## src/rtl/adder_arbiter.sv

```systemverilog
// Round-robin arbiter feeding a shared two-stage adder pipeline (operand stage, sum stage).
// Results carry the requester index and leave in grant order under res_ready backpressure.
module adder_arbiter #(
  parameter int NUM_REQ = 4,
  parameter int WIDTH   = 32,
  parameter int ID_W    = $clog2(NUM_REQ)
) (
  input  logic                     clock,
  input  logic                     reset,
  input  logic [NUM_REQ-1:0]       req_valid,
  output logic [NUM_REQ-1:0]       req_ready,
  input  logic [NUM_REQ*WIDTH-1:0] req_a,
  input  logic [NUM_REQ*WIDTH-1:0] req_b,
  output logic                     res_valid,
  input  logic                     res_ready,
  output logic [ID_W-1:0]          res_id,
  output logic [WIDTH:0]           res_sum
);

  logic             s1_valid;
  logic [WIDTH-1:0] s1_a;
  logic [WIDTH-1:0] s1_b;
  logic [ID_W-1:0]  s1_id;
  logic             s2_valid;
  logic [WIDTH:0]   s2_sum;
  logic [ID_W-1:0]  s2_id;
  logic [ID_W-1:0]  ptr;

  logic             s1_adv;
  logic             s2_adv;
  logic             found;
  logic [ID_W-1:0]  winner;
  logic [ID_W:0]    cand;
  logic             grant;
  logic [ID_W-1:0]  next_ptr;

  assign s2_adv = !s2_valid || res_ready;
  assign s1_adv = !s1_valid || s2_adv;

  // Search ptr, ptr+1, ... modulo NUM_REQ for the first valid requester.
  always_comb begin
    found  = 1'b0;
    winner = '0;
    cand   = '0;
    for (int k = 0; k < NUM_REQ; k++) begin
      cand = {1'b0, ptr} + (ID_W+1)'(k);
      if (cand >= (ID_W+1)'(NUM_REQ)) begin
        cand = cand - (ID_W+1)'(NUM_REQ);
      end else begin
        cand = cand;
      end
      if (!found && req_valid[cand[ID_W-1:0]]) begin
        found  = 1'b1;
        winner = cand[ID_W-1:0];
      end else begin
        found  = found;
        winner = winner;
      end
    end
  end

  // Grant is gated by reset so req_ready reads zero while reset is held.
  always_comb begin
    grant     = found && s1_adv && !reset;
    req_ready = '0;
    if (grant) begin
      req_ready[winner] = 1'b1;
    end else begin
      req_ready = '0;
    end
    // Explicit wrap keeps non-power-of-two NUM_REQ from reaching unused indices.
    if (winner == ID_W'(NUM_REQ-1)) begin
      next_ptr = '0;
    end else begin
      next_ptr = winner + 1'b1;
    end
  end

  // Pipeline stages and round-robin pointer.
  always_ff @(posedge clock or posedge reset) begin
    if (reset) begin
      s1_valid <= 1'b0;
      s1_a     <= '0;
      s1_b     <= '0;
      s1_id    <= '0;
      s2_valid <= 1'b0;
      s2_sum   <= '0;
      s2_id    <= '0;
      ptr      <= '0;
    end else begin
      if (s2_adv) begin
        s2_valid <= s1_valid;
        s2_sum   <= {1'b0, s1_a} + {1'b0, s1_b};
        s2_id    <= s1_id;
      end
      if (s1_adv) begin
        s1_valid <= grant;
        if (grant) begin
          s1_a  <= req_a[winner*WIDTH +: WIDTH];
          s1_b  <= req_b[winner*WIDTH +: WIDTH];
          s1_id <= winner;
          ptr   <= next_ptr;
        end
      end
    end
  end

  assign res_valid = s2_valid;
  assign res_sum   = s2_sum;
  assign res_id    = s2_id;

endmodule
```

## config.mk

```make
export PLATFORM = asap7
export DESIGN_NAME = adder_arbiter
export DESIGN_NICKNAME = d
export VERILOG_FILES = /design/src/rtl/adder_arbiter.sv
export SDC_FILE = /design/constraint.sdc
export NUM_CORES = 1
export LEC_CHECK = 0
export ABC_AREA = 1
export BUFFER_PORTS_ARGS = -buffer_cell BUFx3_ASAP7_75t_R
export CAP_MARGIN = 10
export CORE_ASPECT_RATIO = 0.75
export CORE_MARGIN = 2
export CORE_UTILIZATION = 40
export CORNER = TC
export DETAILED_ROUTE_END_ITERATION = 8
export GPL_ROUTABILITY_DRIVEN = 1
export HOLD_SLACK_MARGIN = 6.0
export PLACE_DENSITY = 0.64
export SYNTH_ARGS = -nofsm -noshare
export SYNTH_HDL_FRONTEND = slang
export SYNTH_SLANG_ARGS = --single-unit
```

## constraint.sdc

```tcl
# times in ps, capacitances in fF
create_clock -name clock -period 840 [get_ports clock]
set_clock_uncertainty 15 [all_clocks]
set_input_delay 168 -clock clock [delete_from_list [all_inputs] [get_ports clock]]
set_output_delay 168 -clock clock [all_outputs]
set_load 2 [all_outputs]
```

==> metrics, run 1 <==
final wirelength=4730 um; worst path cell trace=INVx5 > NAND2x2 > NAND2x1 > INVx1 > NAND2x1 > NOR2x1 > NAND2x1 > NAND2x2 > NAND2x2 > INVx1 > BUFx3 > NAND2x1 > NOR2x1 > BUFx3; dpl hpwl=4010 um; Crit path top cell by count=NAND2x1; clock latency at the later pin of the worst-skew pair=61 ps; Crit-path slowest cell=DFFASRHQNx1; DR vias/cell=~6.7; post-synthesis sequential area ratio=22.3%; total grt overflow=0; total CTS buffers=9; CP endpoint kind=output port; Post-DP Area=206 um2; clock edge transition at the registers on the reported setup and hold paths=24 ps; Yosys cell types=34; worst-path maximum fanout=21; crit path time final=643 ps; synth warn=1; critical path class=reg2out; max incr delay on CP=99 ps; global router's overall resource usage=8.96%; Die Span X=28.4 um; status=finished clean; post-route ant nets=0; clk root buf=BUFx8; fmax=1560 MHz; worst hold path type=reg2reg; starting density of the core=slightly above 40%; Net count, final=2122; CTS Sinks=105; Clock Path Buffers=2; slew at the pin with the worst max-slew slack=310 ps; syn avg cell area=0.117 um2; CTS tree=built; vias in the first global route=12.6k; Place WS=189 ps; IO Pins=303; Syn Inst Count=between 1.5k and 2k; Post-CTS Setup Inserts=0; fraction of layout cells with a size suffix above 1=28.4%; first-pass GRT wire length=between 7000 and 8000 um; Post-CTS Hold Buffers=0; Slew HR=3.27%; Area Overhead vs Synth=16.7%; Worst Setup SP=ptr[0]; post-CTS resize count=0; final setup fails=0; row count=67; most frequent cells in the layout=BUFx3 (311), NAND2x1 (294), NOR2x1 (182), AOI21x1 (182), INVx1 (177); initial DRC count=245; Ant. Diodes=0; Critical Path AT=around 460 ps; Period Utilization, post-route=76.6%; endpoints failing hold=0; worst r2r src=ptr[0]; Via Count=13.4k; Routed WL per cell=2.37 um; max-cap viol count=0; largest net degree at the start of global routing=131; DRC violations left=0; Final Instance Area=209 um2; Data required, critical path=657 ps; hold path start=res_sum[32]; TritonRoute pass-1 iters=4; Routability Congestion=0.581; Max H-tree Level=3; most common cell after layout, fill and taps aside=BUFx3; synthesized cell area=179 um2; Yosys reg bits=105; die height=22.3 um; Setup crit start kind=flop; final worst setup slack=197 ps; RSZ-0062 raised after global routing=no; Slew Viols, Final=0; minimum hold slack=44.1 ps; core area=441 um2; Die Footprint=approximately 630 um2; Port Buf Inserts=approximately 300; total negative slack=0 ps; fillcell total=2397
-- worst paths after layout --
kind	end	slack, ps	cells after the start
setup reg to reg	s1_b[24]	296	10
hold / removal	res_sum[32]	44	1
min in group asynchronous	res_sum[30]	140	3
setup / recovery	req_ready[1]	197	14
max in group asynchronous	s1_a[9]	484	4
hold reg to reg	res_sum[32]	44	1
-- synth_stat cells --
cell type,number,area share (%)
AOI22x1,1,0.082
AND4x1,1,0.057
TIEHIx1,1,0.024
AOI21x1,182,12
INVx1,179,4.4
NAND2x2,28,2.3
BUFx12f,5,0.73
BUFx6f,9,0.73
BUFx5,1,0.065
AND2x2,73,3.6
BUFx2,54,2.2
OR2x2,3,0.15
INVx5,1,0.057
AO21x1,22,1.1
AND2x4,1,0.082
XOR2x2,49,4.4
BUFx4f,11,0.72
OAI21x1,152,9.9
AND3x1,52,2.5
FAx1,1,0.11
BUFx3,14,0.68
OAI22x1,1,0.082
OR3x1,2,0.098
NAND2x1,294,14
MAJx2,1,0.073
OA21x2,8,0.46
NAND3x1,48,4.3
NOR2x2,2,0.16
BUFx4,1,0.057
AO32x1,1,0.065
NOR3x1,7,0.63
NOR2x1,182,8.9
XNOR2x2,31,2.8
DFFASRHQNx1,105,22
-- routing by layer --
metal,vias to the layer above,wire [um],global-route usage (%),share of wire [%]
M1,5342,-,-,-
M2,7075,1940,21.7,41
M5,4,324,3.72,6.8
M4,210,611,4.91,13
M3,803,1860,14.3,39
M7,-,0,0,0
M6,2,0,0,0
-- cell type report --
cell class | count | area [um2] | share of cell area (%)
Clock buffer | 9 | 1.57 | 0.755
Clock inverter | 7 | 0.860 | 0.412
Inverter | 180 | 7.98 | 3.82
Multi-Input combinational cell | 1142 | 122 | 58.3
Sequential cell | 105 | 39.8 | 19.1
Tap cell | 134 | 3.91 | 1.87
Tie cell | 105 | 4.59 | 2.20
Timing Repair Buffer | 315 | 28.2 | 13.5
-- cells by family after synthesis --
group	share of synthesized area (%)
buffers and inverters	9.63
xor gates and xnor gates	7.18
other	0.0245
and+or+nand+nor	37.2
DFF	22.3
adders and majority gates	0.188
AOI/OAI and AO/OA	23.6
-- worst max-delay path: cells and delay by family (launching register included) --
kind	cells	cell delay, ps
AND/OR/NAND/NOR	9	176
buffers and inverters	5	120
flip-flops	1	99
-- metrics by stage --
step,util (%),std cells
after floorplan,-,1627
after global placement,46.7,1980
after detailed placement,46.7,1980
after CTS,47.3,1996
after global routing,47.4,1997
final,47.4,1997
-- flip-flops by register name, summed over array words and instances, names as in the netlist --
signal / cells
s1_a: 32
ptr: 2
res_sum: 33
s1_b: 32
res_id: 2
s1_valid: 1
res_valid: 1
s1_id: 2
Power of run 1 is not shown: default switching activity piles up to over one toggle a cycle in this logic, so the estimate is an artifact.
==> run 2: changes to the inputs <==
- PLACE_DENSITY: 0.64 -> 0.62
- clock period: 840 -> 666 ps (I/O delays scaled with it)
==> metrics, run 2 (synthesis gave the netlist of run 1 again) <==
hold path start=res_sum[32]; largest net degree at the start of global routing=131 (unchanged); post-CTS resize count=0 (unchanged); Ant. Diodes=0 (unchanged); worst path cell trace=INVx5 > NOR2x1 > NOR2x1 > NOR2x1 > NOR2x1 > NAND2x1 > NAND2x2 > NAND2x2 > INVx1 > BUFx3 > AND3x1 > BUFx3; Crit path top cell by count=NOR2x1; IO Pins=303 (unchanged); DRC violations left=0 (unchanged); crit path time final=616 ps; Finished Layout Cells=1996 (-0.050%); slew at the pin with the worst max-slew slack=354 ps (+44.3 ps); status=finished with violations; failing checks=max-slew violations; Routability Congestion=0.590 (+1.4%); post-route ant nets=0 (unchanged); worst r2r src=ptr[0]; fraction of layout cells with a size suffix above 1=28.4% (-0.038 points); Data required, critical path=518 ps (-139 ps); clk root buf=BUFx8; TritonRoute pass-1 iters=4 (unchanged); core area=441 um2 (unchanged); Slew HR=-10.6% (-14 points); Routed M2 length=1950 um (+0.41%); clock latency at the later pin of the worst-skew pair=60 ps (about the same); most frequent cells in the layout=BUFx3 (311), NAND2x1 (294), NOR2x1 (182), AOI21x1 (182), INVx1 (177); max incr delay on CP=99 ps (about the same); worst-path maximum fanout=20 (-4.8%); Largest register FFs=33 (unchanged); Routed WL per cell=2.40 um (+1.4%); endpoints failing hold=0 (unchanged); CP Buf/Inv Count=4 (-1); worst hold path type=reg2reg; Crit-path slowest cell=DFFASRHQNx1; Area Overhead vs Synth=16.4%; row count=67 (unchanged); RSZ-0062 raised after global routing=no; most common cell after layout, fill and taps aside=BUFx3; Port Buf Inserts=302 (unchanged); CP top delay family=simple AND/OR/NAND/NOR gates; die height=22.3 um (unchanged); DR vias/cell=6.78 (+0.79%); Die Span X=28.4 um (unchanged); clock edge transition at the registers on the reported setup and hold paths=23 ps (-2 ps); vias in the first global route=12.6k (+0.49%); initial DRC count=208 (-15%); M3 WL post-DR=1930 um (+3.9%); total negative slack=0 ps (unchanged); CTS Sinks=105 (unchanged); Setup crit start kind=flop; critical path class=reg2out; global router's overall resource usage=9.10% (+0.14 points); cell count after placement=1980 (unchanged); first-pass GRT wire length=7220 um (+1.3%); Die Footprint=634 um2 (unchanged); Critical Path AT=468 ps (+8 ps); Post-CTS Hold Buffers=0 (unchanged); Post-CTS Setup Inserts=0 (unchanged); final setup fails=0 (unchanged); Slew Viols, Final=39 (+39); Via Count=13.5k (+0.74%); dpl hpwl=4040 um (+0.84%); DR WL M4=591 um (-3.3%); CP endpoint kind=output port; total grt overflow=0 (unchanged); CP Depth=12 (-2); R2R depth=11 (+1); Clock Path Buffers=2 (unchanged); Worst Setup SP=ptr[0]; total CTS buffers=9 (unchanged); starting density of the core=40.6% (unchanged); Period Utilization, post-route=92.5%; hold path cells=1 (unchanged); final wirelength=4800 um (+1.3%); Max H-tree Level=3 (unchanged); fmax=1620 MHz; Net count, final=2121 (-0.047%); CTS tree=built; max-cap viol count=0 (unchanged)
[run 2: cell count changes in the layout (fill, tap and decap cells not counted)]
cell,previous run,this run
BUFx2,0,3
INVx3,3,1
BUFx24,1,0
CKINVDCx5p33,1,0
INVx5,2,1
BUFx10,2,3
[run 2: through the flow]
step                setup slack, ps  area (um2)  util [%]  hold slack, ps
detailed placement             69.9         206      46.7            43.2
global placement               81.8         206      46.7            44.1
global route                   30.8         208      47.2            44.9
floorplan                      35.0         183         -            41.4
CTS                            47.8         208      47.2            43.0
finish                         50.1         208      47.2            42.9
[run 2: worst paths after layout]
kind	to	slack (ps)
max in group asynchronous	s1_b[9]	476
min	res_sum[32]	43
min in group asynchronous	res_sum[24]	56
max reg2reg	s1_b[24]	86
min reg2reg	res_sum[32]	43
max	req_ready[3]	50
[run 2: area by class of cell]
type | instances | area, um2
fill | 2473 | 233
multi-input combinational | 1142 | 122
sequential | 105 | 39.8
timing repair buffer | 314 | 27.8
inverter | 180 | 7.98
tie | 105 | 4.59
tap | 134 | 3.91
clock buffer | 13 | 2.00
clock inverter | 3 | 0.292
[run 2: per-layer routing]
| metal | up-vias | GRT usage [%] | share of wire (%) |
|---|---|---|---|
| M7 | - | 0 | 0 |
| M6 | 4 | 0 | 0.021 |
| M5 | 6 | 3.88 | 6.8 |
| M4 | 220 | 4.97 | 12 |
| M3 | 754 | 14.7 | 40 |
| M2 | 7211 | 21.7 | 41 |
| M1 | 5340 | - | - |
Power of run 2 is left out for the same reason.
==> run 3: changes to the inputs <==
- ABC_AREA: 1 -> unset
- PLACE_DENSITY: 0.62 -> 0.64
- SLEW_MARGIN: unset -> 20
==> metrics, run 3 <==
starting density of the core=41.0% (+0.44 points); TritonRoute pass-1 iters=4 (unchanged); row count=58 (-13%); largest net degree at the start of global routing=129 (-1.5%); fin util=51.1% (+3.8 points); CTS tree=built; peak supply drop=3600 uV; max incr delay on CP=80 ps (-19 ps); max-cap viol count=0 (unchanged); Period Utilization, post-route=77.3% (-15 points); Post-CTS Hold Buffers=0 (unchanged); top cells by count, synth=AND2x2 (186), AO21x1 (159), DFFASRHQNx1 (105), OAI21x1 (66), INVx1 (57); die height=20.0 um (-10%); final wirelength=4070 um (-15%); clk root buf=BUFx8; DR vias/cell=7.32 (+7.9%); most common cell after layout, fill and taps aside=BUFx3; total CTS buffers=9 (unchanged); Area Overhead vs Synth=24.5%; Post-CTS Setup Inserts=0 (unchanged); Routability Congestion=0.613 (+4.0%); Finished Layout Cells=1559 (-22%); ys async rst share=100% (unchanged); global router's overall resource usage=9.33% (+0.23 points); Max H-tree Level=3 (unchanged); Setup crit start kind=primary input; Port Buf Inserts=302 (unchanged); clock latency at the later pin of the worst-skew pair=59 ps (about the same); initial DRC count=312 (+50%); Slew HR=30.7% (+41 points); fmax=1940 MHz (+20%); core area=333 um2 (-24%); fraction of layout cells with a size suffix above 1=48.7% (+20 points); post-CTS resize count=0 (unchanged); Worst Setup SP=req_valid[3]; CTS Sinks=105 (unchanged); total power=1.79 mW; clock edge transition at the registers on the reported setup and hold paths=20 ps (-3 ps); Largest register FFs=33 (unchanged); DRC violations left=0 (unchanged); final setup fails=0 (unchanged); first-pass GRT wire length=5960 um (-18%); Syn Inst Count=1074 (-29%); total negative slack=0 ps (unchanged); R2R depth=8 (-3); crit path to=req_ready[1]; post-synthesis sequential area ratio=29.1% (+6.9 points); worst r2r src=ptr[1]; slew at the pin with the worst max-slew slack=222 ps (-132 ps); reg2reg end=s1_b[8]; Yosys cell types=43 (+26%); IO Pins=303 (unchanged); Data required, critical path=518 ps (about the same); total grt overflow=0 (unchanged); Yosys reg bits=105 (unchanged); Clock Path Buffers=2 (unchanged); worst-path maximum fanout=25 (+25%); Net count, final=1703 (-20%); crit path time final=515 ps (-101 ps); Synth area leader=DFFASRHQNx1; status=finished clean; Critical Path AT=367 ps (-101 ps); CP endpoint kind=output port; P_leak=133 nW; flop2flop setup slack=186 ps (+100 ps); PwrDens=10500 nW/um2; Ant. Diodes=0 (unchanged); synth warn=1 (unchanged); Routed WL per cell=2.61 um (+8.8%); worst hold path type=reg2reg; Most used DFF post-synth=DFFASRHQNx1; RSZ-0062 raised after global routing=no; Die Footprint=507 um2 (-20%); dpl hpwl=3410 um (-15%); largest cells by area after synthesis=DFFASRHQNx1 (29%), AND2x2 (12%), AO21x1 (10%); post-route ant nets=0 (unchanged); endpoints failing hold=0 (unchanged); vias in the first global route=10.2k (-19%); Die Span X=25.3 um (-11%); critical path class=in2out; worst path cell trace=BUFx3 > INVx1 > AO221x1 > AOI21x1 > NAND2x1 > NOR2x1 > BUFx3; CP Depth=7 (-5); Via Count=11.4k (-16%); Slew Viols, Final=0 (-100%); minimum hold slack=47.6 ps (+4.73 ps); CP Buf/Inv Count=3 (-1); most frequent cells in the layout=BUFx3 (309), AND2x2 (186), AO21x1 (158), DFFASRHQNx1 (105), TIEHIx1 (105); Crit path top cell by count=BUFx3; Crit-path slowest cell=AOI21x1; top cell type's share of synthesized area=29.1% (+6.9 points); CP top delay family=compound AO/OA/AOI/OAI gates; synthesized cell area=137 um2 (-24%); most frequent cell after synthesis=AND2x2; syn avg cell area=0.127 um2 (+8.4%); cell count after placement=1541 (-22%)
## run 3: changes by cell type in the layout (fill, tap and decap cells not counted), moves of 28 or more
cell / previous run / this run
NAND2x2: 28 / 0
NAND3x1: 48 / 4
OR2x2: 3 / 32
OR3x1: 2 / 32
OA21x2: 8 / 51
NOR2x1: 182 / 38
AND2x2: 73 / 186
AND3x1: 52 / 18
INVx1: 177 / 56
AOI21x1: 182 / 14
AOI22x1: 1 / 46
OAI21x1: 152 / 66
NAND2x1: 294 / 49
AO21x1: 22 / 158
## run 3: area by class of cell
| class | instances | area [um2] |
|---|---|---|
| clock buffer | 9 | 1.57 |
| clock inverter | 6 | 0.860 |
| fill | 1877 | 163 |
| inverter | 57 | 2.52 |
| multi-input combinational | 845 | 89.0 |
| sequential | 105 | 39.8 |
| tap | 116 | 3.38 |
| tie | 105 | 4.59 |
| timing repair buffer | 316 | 28.3 |
## run 3: logic make-up (layout without fill, tap and decap cells)
family	Yosys count	in the layout	share of synthesized area [%]
and+or+nand+nor	386	386	25.3
xor gates and xnor gates	57	57	6.69
adders and majority gates	24	24	2.36
DFF	105	105	29.1
other	1	105	0.0320
buffers and inverters	123	388	5.71
AOI/OAI and AO/OA	378	378	30.8
## run 3: report_power, final
part / internal [mW] / switching (mW) / total [mW]
clock network: 0.0522 / 0.0705 / 0.123
registers: 0.313 / 0.120 / 0.433
logic: 0.630 / 0.599 / 1.23
total: 0.996 / 0.789 / 1.79
## run 3: how the worst min path moves through the flow
stage                     endpoint     start  depth (start not counted)
after detailed placement  s1_id[1]  s1_id[1]                          1
after global routing      s1_id[1]  s1_id[1]                          1
final                     s1_id[1]  s1_id[1]                          1
after floorplan           s1_id[1]  s1_id[1]                          1
after CTS                 s1_id[1]  s1_id[1]                          1
after global placement    s1_id[1]  s1_id[1]                          1
## run 3: through the flow
stage | setup WS, ps | cell area (um2)
floorplan | 41.0 | 141
global placement | 154 | 167
detailed placement | 147 | 167
CTS | 154 | 169
global route | 140 | 170
finish | 151 | 170
## run 3: routing by layer
layer / global-route usage [%] / wire [um] / vias to the layer above
M1: - / - / 4338
M2: 21.7 / 1600 / 6101
M3: 14.4 / 1550 / 760
M4: 7.13 / 661 / 198
M5: 3.56 / 259 / 6
M6: 0 / 0 / 4
M7: 0 / 0 / -
No activity file was read; power rests on OpenSTA's default activity.
